===== src/rtl/i2c_mon_pkg.sv =====
// i2c_mon_pkg: shared event types, decoder states and timestamp width for the I2C bus monitor
package i2c_mon_pkg;
   localparam int TS_W = 16;
   typedef enum logic [1:0] {EVT_START, EVT_RSTART, EVT_STOP, EVT_BYTE} evt_type_e;
   typedef enum logic [1:0] {ST_IDLE, ST_DATA, ST_ACK} chan_state_e;
   typedef struct packed {
      logic [3:0]      ch;
      evt_type_e       evt_type;
      logic [7:0]      data;
      logic            ack;
      logic            addr;
      logic [TS_W-1:0] ts;
   } evt_rec_t;
endpackage


===== src/rtl/i2c_mon_chan.sv =====
// i2c_mon_chan: per-bus synchroniser, START/STOP/byte decoder and one-entry holding register
module i2c_mon_chan
   import i2c_mon_pkg::*;
#(
   parameter int SYNC_STAGES = 2
) (
   input  logic            clk,
   input  logic            rst,
   input  logic            sda,
   input  logic            scl,
   input  logic [3:0]      ch,
   input  logic [TS_W-1:0] ts,
   input  logic            grant,
   output logic            hold_valid,
   output evt_rec_t        hold_rec,
   output logic            busy,
   output logic            drop
);
   logic [SYNC_STAGES-1:0] sda_s, scl_s;
   logic sda_p, scl_p, sda_c, scl_c, start, stop, rise, byte_done, new_evt, addr_f;
   logic [3:0] cnt;
   logic [7:0] sr;
   chan_state_e state, state_n;
   evt_rec_t new_rec;

   assign sda_c = sda_s[SYNC_STAGES-1];
   assign scl_c = scl_s[SYNC_STAGES-1];

   // lines reset high so a released reset never looks like a START
   always_ff @(posedge clk)
      if (rst) begin
         sda_s <= '1;
         scl_s <= '1;
         sda_p <= 1'b1;
         scl_p <= 1'b1;
      end else begin
         sda_s <= {sda_s[SYNC_STAGES-2:0], sda};
         scl_s <= {scl_s[SYNC_STAGES-2:0], scl};
         sda_p <= sda_c;
         scl_p <= scl_c;
      end

   always_ff @(posedge clk) state <= rst ? ST_IDLE : state_n;

   always_comb begin
      start     = scl_c & scl_p & sda_p & ~sda_c;
      stop      = scl_c & scl_p & ~sda_p & sda_c;
      rise      = scl_c & ~scl_p;
      busy      = state != ST_IDLE;
      byte_done = rise & (state == ST_ACK);
      new_evt   = start | stop | byte_done;
      drop      = new_evt & hold_valid & ~grant;
      state_n   = stop ? ST_IDLE : start ? ST_DATA : !rise ? state :
                  (state == ST_ACK) ? ST_DATA :
                  (state == ST_DATA && cnt == 4'd7) ? ST_ACK : state;
      new_rec.ch       = ch;
      new_rec.evt_type = stop ? EVT_STOP : start ? (busy ? EVT_RSTART : EVT_START) : EVT_BYTE;
      new_rec.data     = byte_done ? sr : 8'h00;
      new_rec.ack      = byte_done & ~sda_c;
      new_rec.addr     = byte_done & addr_f;
      new_rec.ts       = ts;
   end

   always_ff @(posedge clk)
      if (rst) begin
         cnt        <= '0;
         sr         <= '0;
         addr_f     <= 1'b0;
         hold_valid <= 1'b0;
         hold_rec   <= '0;
      end else begin
         if (start || stop) begin
            cnt    <= '0;
            addr_f <= start;
         end else if (rise && state == ST_DATA) begin
            sr  <= {sr[6:0], sda_c};
            cnt <= cnt + 4'd1;
         end else if (byte_done) begin
            cnt    <= '0;
            addr_f <= 1'b0;
         end
         if (new_evt && (!hold_valid || grant)) begin
            hold_valid <= 1'b1;
            hold_rec   <= new_rec;
         end else if (grant)
            hold_valid <= 1'b0;
      end
endmodule


===== src/rtl/i2c_bus_monitor.sv =====
// i2c_bus_monitor: multi-channel passive I2C event monitor with round-robin arbiter and event FIFO.
// Define I2C_MON_TIMESTAMP_EN to stamp each record with a 16-bit free-running cycle count.
module i2c_bus_monitor
   import i2c_mon_pkg::*;
#(
   parameter int NUM_CH      = 4,
   parameter int FIFO_DEPTH  = 16,
   parameter int SYNC_STAGES = 2
) (
   input  logic                                        pclk_i,
   input  logic                                        preset_i,
   input  logic [NUM_CH-1:0]                           sda_i,
   input  logic [NUM_CH-1:0]                           scl_i,
   output logic                                        evt_valid_o,
   input  logic                                        evt_ready_i,
   output logic [(NUM_CH > 1 ? $clog2(NUM_CH) : 1)-1:0] evt_ch_o,
   output logic [1:0]                                  evt_type_o,
   output logic [7:0]                                  evt_data_o,
   output logic                                        evt_ack_o,
   output logic                                        evt_addr_o,
   output logic [15:0]                                 evt_ts_o,
   output logic [NUM_CH-1:0]                           busy_o,
   output logic [7:0]                                  drop_cnt_o
);
   localparam int CW = NUM_CH > 1 ? $clog2(NUM_CH) : 1;
   localparam int AW = $clog2(FIFO_DEPTH);
   logic [TS_W-1:0] ts;
   logic [NUM_CH-1:0] hold_valid, grant, drop;
   evt_rec_t hold_rec [NUM_CH];
   evt_rec_t mem [FIFO_DEPTH];
   logic [AW:0] wp, rp;
   logic [AW-1:0] ra;
   logic [CW-1:0] ptr, win;
   logic found, push, pop, full, empty;

`ifdef I2C_MON_TIMESTAMP_EN
   always_ff @(posedge pclk_i) ts <= preset_i ? '0 : ts + 16'd1;
   assign evt_ts_o = evt_valid_o ? mem[ra].ts : '0;
`else
   assign ts       = '0;
   assign evt_ts_o = '0;
`endif

   for (genvar c = 0; c < NUM_CH; c++) begin : g_ch
      i2c_mon_chan #(.SYNC_STAGES(SYNC_STAGES)) u_chan (
         .clk(pclk_i), .rst(preset_i), .sda(sda_i[c]), .scl(scl_i[c]), .ch(4'(c)), .ts(ts),
         .grant(grant[c]), .hold_valid(hold_valid[c]), .hold_rec(hold_rec[c]),
         .busy(busy_o[c]), .drop(drop[c])
      );
   end

   // first pending channel at or after the priority pointer wins
   always_comb begin
      found = 1'b0;
      win   = '0;
      for (int k = 0; k < NUM_CH; k++)
         if (!found && hold_valid[(int'(ptr) + k) % NUM_CH]) begin
            found = 1'b1;
            win   = CW'((int'(ptr) + k) % NUM_CH);
         end
      pop   = evt_valid_o & evt_ready_i;
      push  = found & (!full | pop);
      grant = push ? NUM_CH'(1) << win : '0;
   end

   assign ra          = rp[AW-1:0];
   assign empty       = wp == rp;
   assign full        = (wp[AW] != rp[AW]) && (wp[AW-1:0] == rp[AW-1:0]);
   assign evt_valid_o = !empty;
   assign evt_ch_o    = evt_valid_o ? mem[ra].ch[CW-1:0] : '0;
   assign evt_type_o  = evt_valid_o ? mem[ra].evt_type : EVT_START;
   assign evt_data_o  = evt_valid_o ? mem[ra].data : 8'h00;
   assign evt_ack_o   = evt_valid_o & mem[ra].ack;
   assign evt_addr_o  = evt_valid_o & mem[ra].addr;

   always_ff @(posedge pclk_i)
      if (preset_i) begin
         wp  <= '0;
         rp  <= '0;
         ptr <= '0;
      end else begin
         if (push) begin
            wp  <= wp + 1'b1;
            ptr <= (int'(win) == NUM_CH - 1) ? '0 : win + 1'b1;
         end
         if (pop) rp <= rp + 1'b1;
      end

   always_ff @(posedge pclk_i) if (push) mem[wp[AW-1:0]] <= hold_rec[win];

   always_ff @(posedge pclk_i)
      drop_cnt_o <= preset_i ? '0 : (int'(drop_cnt_o) + $countones(drop) > 255) ? 8'hFF
                               : drop_cnt_o + 8'($countones(drop));
endmodule


===== config.mk =====
export PLATFORM = ihp-sg13g2
export DESIGN_NAME = i2c_bus_monitor
export DESIGN_NICKNAME = d
export VERILOG_FILES = /design/src/rtl/i2c_mon_pkg.sv /design/src/rtl/i2c_mon_chan.sv /design/src/rtl/i2c_bus_monitor.sv
export SDC_FILE = /design/constraint.sdc
export NUM_CORES = 1
export LEC_CHECK = 0
export BUFFER_PORTS_ARGS = -buffer_cell sg13g2_buf_2
export CORE_MARGIN = 25
export CORE_UTILIZATION = 25
export DETAILED_ROUTE_END_ITERATION = 6
export SLEW_MARGIN = 15
export SYNTH_ARGS = -nofsm -noshare
export SYNTH_HDL_FRONTEND = slang
export SYNTH_SLANG_ARGS = --single-unit

===== constraint.sdc =====
create_clock -name pclk_i -period 4.9 [get_ports pclk_i]
set_input_delay 0.98 -clock pclk_i [delete_from_list [all_inputs] [get_ports pclk_i]]
set_output_delay 0.98 -clock pclk_i [all_outputs]
set_load 0.02 [all_outputs]

==> impl_results.md, run 1 <==
* Grt Metal4 use at 0.00733%
* Main combinational cell family by area after synthesis: simple AND/OR/NAND/NOR gates
* Worst path most repeated cell: buf_1
* Max frequency at 315 MHz
* VDD IR max at 4.03 mV
* Sw frac at 16.1%
* Seq. cell area at 0.0190 mm²
* Row count at 95
* Switching power at 0.00128 W
* Status: completed
* Max-Slew Margin vs Limit at 75.7%
* PD cells at 204 mW/mm²
* Hold path endpoint: g_ch[1].u_chan.scl_s[1]$_SDFF_PP1_
* Ys Warns at 1
* Share of layout cells above drive strength 1 at 4.68%
* Worst slew pin tran at 0.610 ns
* Pins over their slew limit at 0
* Syn avg cell area at 18.4 µm²
* Cell Int Power at 0.00667 W
* CTS buffer count at 58
* Tot Pwr at 0.00796 W
* Number of global-route vias before repair at 13767
* RePlAce Congestion at 0.472
* Metal4 wire len at 722 µm
* Setup violators final at 0
* Hold Violations, Final at 0
* Post-DRT Antenna Nets at 0
* CTS tree: built
* Share of power burned in the clock network at 36.7%
* Clk buf depth at 3
* Via count at 12966
* Crit end category: output port
* Slowest CP cell: buf_1
* Ports at 54
* Unrepaired setup endpoints after global routing: false
* Slowest stage delay, CP at 0.33 ns
* Worst Path Required at 3.92 ns
* # hold bufs at CTS at 0
* Later-pin clock latency in the skew report at 0.29 ns
* XOR/XNOR Fraction of Synth Area at 0.969%
* Post-cts sizing count at 0
* Routed length per instance at 25.4 µm
* Initial antenna violation count at 0
* Max cap viols at 0
* Initial Util at 25.3%
* Post-synthesis sequential area ratio at 57.5%
* Mapped cell area at 0.0330 mm²
* Worst hold path class: reg -> reg
* Diodes inserted at 0
* Post-synthesis mux area share at 8.31%
* WP data arrival at 2.20 ns
* Worst reg2reg path startpoint: wp[3]$_SDFFE_PP0P_
* Iteration count of the initial detailed-routing pass at 5
* Largest net degree at the start of global routing at 9
* Worst-path clk slew at 0.02 ns
* Post-synthesis compound-gate area fraction at 12.9%
* Max FO, Critical Path at 8
* DR WL Metal3 at 27600 µm
* DRC Markers at 0
* H-tree depth at 3
* Area of the multi-input gates at 0.0123 mm²
* Worst Hold Depth at 1
* DP Wirelength at 43500 µm
* PortBufs at 37
* Most Crowded Layer GR: Metal2
* Kind of critical path: reg -> out
* FF-to-FF setup slack at 2.48 ns
* Ys flop type: dfrbpq_1
* Crit-path cells: buf_1 -> buf_1 -> buf_1 -> mux4_1 -> mux4_1 -> and2_1 -> buf_2
* Post-CTS Setup Inserts at 0
* Yosys cell types at 34
* Vias per inst at 5.72
* WL final at 57500 µm
* Setup Skew at 0.0108 ns
* Grt Metal2 use at 9.76%
* Metal2 Wirelength at 29100 µm
* Worst setup SP type: register
* Layout Nets at 2271
* 1st-iter DRT viols at 539
* Pins over their fanout limit at 0
* # Taps at 0
* Clk sinks at 387
* Fillers at 8512
* GR Overflow Total at 0
* Global Route Usage Sum at 4.34%
* Combinational Power Share at 8.4%
* Fraction of the mapped netlist area in simple logic gates at 15.1%
* Period utilisation layout at 64.9%
* Clk root buf: buf_16
* Grt Metal3 use at 7.74%
* P_leak at 5880 nW
* Min cycle time layout at 3.18 ns
* Area grow syn2layout at 18.2%
* Synth Instances at 1788
* Core area at 0.130 mm²
* Sequential power share at 54.9%
* Chip height at 413 µm
* Min-delay src: g_ch[1].u_chan.scl_s[0]$_SDFF_PP1_
* Reg2Reg Depth at 11
* Total negative slack at 0 ns
* Die X at 413 µm
* Die footprint at 0.171 mm²
* Register bit total from synthesis at 387
* First-pass GRT wire length at 90400 µm
* Crit Reg-Reg Endpoint: drop_cnt_o[6]$_SDFF_PP0_
cell usage in the layout (no fill, tap or decap):
cell type,n
a21o_1,8
a21oi_1,98
a221oi_1,20
a22oi_1,52
and2_1,33
and3_1,8
and4_1,2
buf_1,155
buf_16,66
buf_2,37
dfrbpq_1,387
inv_1,58
mux2_1,4
mux4_1,70
nand2_1,355
nand2b_1,20
nand3_1,30
nand3b_1,7
nand4_1,7
nor2_1,77
nor2_2,1
nor2b_1,18
nor3_1,18
nor4_1,5
nor4_2,2
o21ai_1,266
or2_1,30
or3_1,2
or4_1,5
tiehi,387
tielo,16
xnor2_1,11
xor2_1,11
worst max-delay path, delay by kind of cell (launching register included):
family / cells / cell delay [ns]
buf+inv: 4 / 1.02
simple gates: 1 / 0.09
mux: 2 / 0.51
flops: 1 / 0.30
Yosys cell counts, types with 20 or more instances:
master,count,area (µm²)
nand2b_1,20,181
nand3_1,30,272
o21ai_1,266,2410
or2_1,30,272
mux4_1,70,2670
buf_1,173,1260
nand2_1,355,2580
inv_1,58,316
and2_1,33,299
a22oi_1,52,564
a21oi_1,98,889
dfrbpq_1,387,19000
a221oi_1,20,290
nor2_1,77,559
power groups by stage:
| stage | sequential, W | combinational, W | clock (W) |
|---|---|---|---|
| after floorplan | 0.00439 | 0.000574 | 0 |
| after global placement | 0.00441 | 0.000659 | 0 |
| after detailed placement | 0.00441 | 0.000664 | 0 |
| after CTS | 0.00437 | 0.000665 | 0.00295 |
| after global routing | 0.00438 | 0.000716 | 0.00306 |
| final | 0.00437 | 0.000666 | 0.00292 |
state kept, by name, summed over array words and instances (netlist names), 4 cells and up, named ones only:
signal / flops
g_ch.u_chan.state: 8
g_ch.u_chan.addr_f: 4
g_ch.u_chan.scl_p: 4
drop_cnt_o: 8
wp: 5
rp: 5
g_ch.u_chan.hold_rec: 51
g_ch.u_chan.hold_valid: 4
g_ch.u_chan.scl_s: 8
g_ch.u_chan.cnt: 16
g_ch.u_chan.sda_s: 8
mem: 224
g_ch.u_chan.sda_p: 4
g_ch.u_chan.sr: 32
how the worst max path moves through the flow:
stage,from,end
after global placement,register,evt_data_o[4]
final,register,evt_data_o[4]
after CTS,register,evt_data_o[4]
after detailed placement,register,evt_data_o[4]
after floorplan,register,evt_ch_o[0]
after global routing,register,evt_data_o[4]
layout make-up:
| type | count | share of cell area, % |
|---|---|---|
| inverter | 58 | 0.810 |
| multi-input combinational | 1160 | 31.6 |
| sequential | 387 | 48.7 |
| tie | 403 | 7.51 |
| timing repair buffer | 192 | 3.75 |
| clock buffer | 66 | 7.68 |
cells by family after synthesis:
group	Yosys count
DFF	387
muxes	74
AOI/OAI and AO/OA	444
buffers and inverters	239
other	2
xor gates and xnor gates	22
and+or+nand+nor	620
layer usage:
| layer | vias up | share of wire [%] |
|---|---|---|
| Metal1 | 7047 | - |
| Metal2 | 5791 | 51 |
| Metal3 | 128 | 48 |
| Metal4 | 0 | 1.3 |
| Metal5 | - | 0 |
through the flow:
| step | hold WS (ns) | instances | worst slack [ns] | area (µm²) | utilization [%] |
|---|---|---|---|---|---|
| after floorplan | 0.262 | 2189 | 2.43 | 35900 | - |
| after global placement | 0.269 | 2200 | 2.03 | 36000 | 27.6 |
| after detailed placement | 0.269 | 2200 | 1.97 | 36000 | 27.6 |
| after CTS | 0.278 | 2266 | 1.63 | 39000 | 29.9 |
| after global routing | 0.283 | 2266 | 1.51 | 39000 | 29.9 |
| final | 0.277 | 2266 | 1.72 | 39000 | 29.9 |
Power figures use the tool's default switching activity.
==> inputs of run 2 (changes only) <==
clock period = 2.6 ns   (was 4.9 ns; I/O delays follow)
==> run 2 against run 1 <==
- sequential power up 89%
- sequential share of layout area is 0.39 points lower
- hold slack improved by 0.00092 ns
- design area grew 0.81%
- die area is the same
==> impl_results.md, run 2 (synthesized netlist as in run 1, its figures left out) <==
* Worst-path clk slew at 0.03 ns
* CP Capture Point: evt_data_o[3]
* Largest net degree at the start of global routing at 9
* WL final at 58100 µm
* Worst hold path class: reg -> reg
* Kind of critical path: reg -> out
* Iteration count of the initial detailed-routing pass at 4
* Later-pin clock latency in the skew report at 0.29 ns
* Layout Nets at 2298
* CTS tree: built
* DRC Markers at 0
* GR Overflow Total at 0
* Reg2Reg Depth at 10
* Chip height at 413 µm
* CTS buffer count at 58
* Critical path depth at 6
* Max frequency at 413 MHz
* Total negative slack at 0 ns
* 1st-iter DRT viols at 562
* Clk root buf: buf_16
* Worst slew pin tran at 0.595 ns
* PortBufs at 37
* # hold bufs at CTS at 0
* Post-CTS Setup Inserts at 0
* Crit-path cells: buf_4 -> buf_1 -> mux4_1 -> mux4_1 -> and2_1 -> buf_2
* VDD IR max at 9.05 mV
* H-tree depth at 3
* Max cap viols at 0
* Slowest CP cell: dfrbpq_1
* Area grow syn2layout at 19.1%
* Largest register FFs at 224
* Die X at 413 µm
* Share of power burned in the clock network at 36.6%
* FF-to-FF setup slack at 0.27 ns
* RePlAce Congestion at 0.474
* Delay-heaviest family, CP: buffers and inverters
* Worst Path Required at 2.08 ns
* Sw frac at 16.2%
* Initial Util at 25.3%
* Die footprint at 0.171 mm²
* WP buf/inv at 3
* Via count at 12999
* Sequential power share at 54.9%
* Setup Skew at 0.00471 ns
* Unrepaired setup endpoints after global routing: false
* Global Route Usage Sum at 4.39%
* Number of global-route vias before repair at 13797
* Status: completed
* WP data arrival at 1.90 ns
* Pins over their slew limit at 0
* Period utilisation layout at 93.2%
* Share of layout cells above drive strength 1 at 5.67%
* Pins over their fanout limit at 0
* Combinational Power Share at 8.5%
* First-pass GRT wire length at 90900 µm
* Row count at 95
* Vias per inst at 5.67
* Worst reg2reg path startpoint: wp[3]$_SDFFE_PP0P_
* Cell Count Post-Placement at 2227
* Setup violators final at 0
* P_leak at 5870 nW
* Slowest stage delay, CP at 0.39 ns
* Max FO, Critical Path at 8
* Clk buf depth at 3
* Final Non-Filler Cells at 2293
* Switching power at 0.00244 W
* Core area at 0.130 mm²
* Clk sinks at 387
* Crit Reg-Reg Endpoint: drop_cnt_o[6]$_SDFF_PP0_
* Commonest cells after routing, fill and taps aside: dfrbpq_1 (387), tiehi (387), nand2_1 (355), o21ai_1 (266), buf_1 (158)
* Post-DRT Antenna Nets at 0
* Post-cts sizing count at 0
* Diodes inserted at 0
* Routed length per instance at 25.3 µm
* Cell Int Power at 0.0126 W
* Hold Violations, Final at 0
* Worst Hold Depth at 1
* Crit end category: output port
* Ports at 54
* Initial antenna violation count at 0
* Worst path most repeated cell: mux4_1
* Final setup margin at 0.176 ns
* PD cells at 383 mW/mm²
* Worst setup SP type: register
* # Taps at 0
* Max-Slew Margin vs Limit at 76.3%
* Pre-CTS WS at 0.322 ns
* Min cycle time layout at 2.42 ns
* DP Wirelength at 44300 µm
[run 2: routing by layer]
layer   vias to the layer above  wire, µm  global-route usage, %
Metal1                     7089         -                      -
Metal3                      142     27900                   7.98
Metal5                        -         0                      0
Metal4                        0       765                      0
Metal2                     5768     29400                   9.73
[run 2: cell type report]
class                   count  area (µm²)
clock buffers              66        2990
multi-input cells        1160       12300
fillers                  8474       90900
flip-flops and latches    387       19000
repair buffers            219        1780
inverters                  58         316
tie cells                 403        2920
[run 2: per-stage QoR]
step | instance area [µm²] | total power (W) | utilization [%] | hold WS, ns
5_1_grt | 39300 | 0.0154 | 30.2 | 0.290
3_5_place_dp | 36300 | 0.00958 | 27.9 | 0.270
4_1_cts | 39300 | 0.0151 | 30.2 | 0.278
2_1_floorplan | 35900 | 0.00935 | - | 0.262
3_3_place_gp | 36300 | 0.00958 | 27.9 | 0.268
6_report | 39300 | 0.0150 | 30.2 | 0.278
[run 2: how the worst min path moves through the flow]
stage / to / startpoint
detailed placement: g_ch[0].u_chan.scl_s[1]$_SDFF_PP1_ / g_ch[0].u_chan.scl_s[0]$_SDFF_PP1_
finish: g_ch[1].u_chan.scl_s[1]$_SDFF_PP1_ / g_ch[1].u_chan.scl_s[0]$_SDFF_PP1_
CTS: g_ch[0].u_chan.scl_s[1]$_SDFF_PP1_ / g_ch[0].u_chan.scl_s[0]$_SDFF_PP1_
global placement: g_ch[1].u_chan.scl_s[1]$_SDFF_PP1_ / g_ch[1].u_chan.scl_s[0]$_SDFF_PP1_
floorplan: mem[11][17]$_DFFE_PP_ / mem[11][17]$_DFFE_PP_
global route: g_ch[3].u_chan.scl_s[1]$_SDFF_PP1_ / g_ch[3].u_chan.scl_s[0]$_SDFF_PP1_
[run 2: power groups by stage]
| stage | combinational (W) | clock [W] | sequential [W] |
|---|---|---|---|
| finish | 0.00128 | 0.00549 | 0.00825 |
| global route | 0.00137 | 0.00578 | 0.00826 |
| CTS | 0.00127 | 0.00557 | 0.00825 |
| detailed placement | 0.00127 | 0 | 0.00831 |
| global placement | 0.00127 | 0 | 0.00831 |
| floorplan | 0.00108 | 0 | 0.00826 |
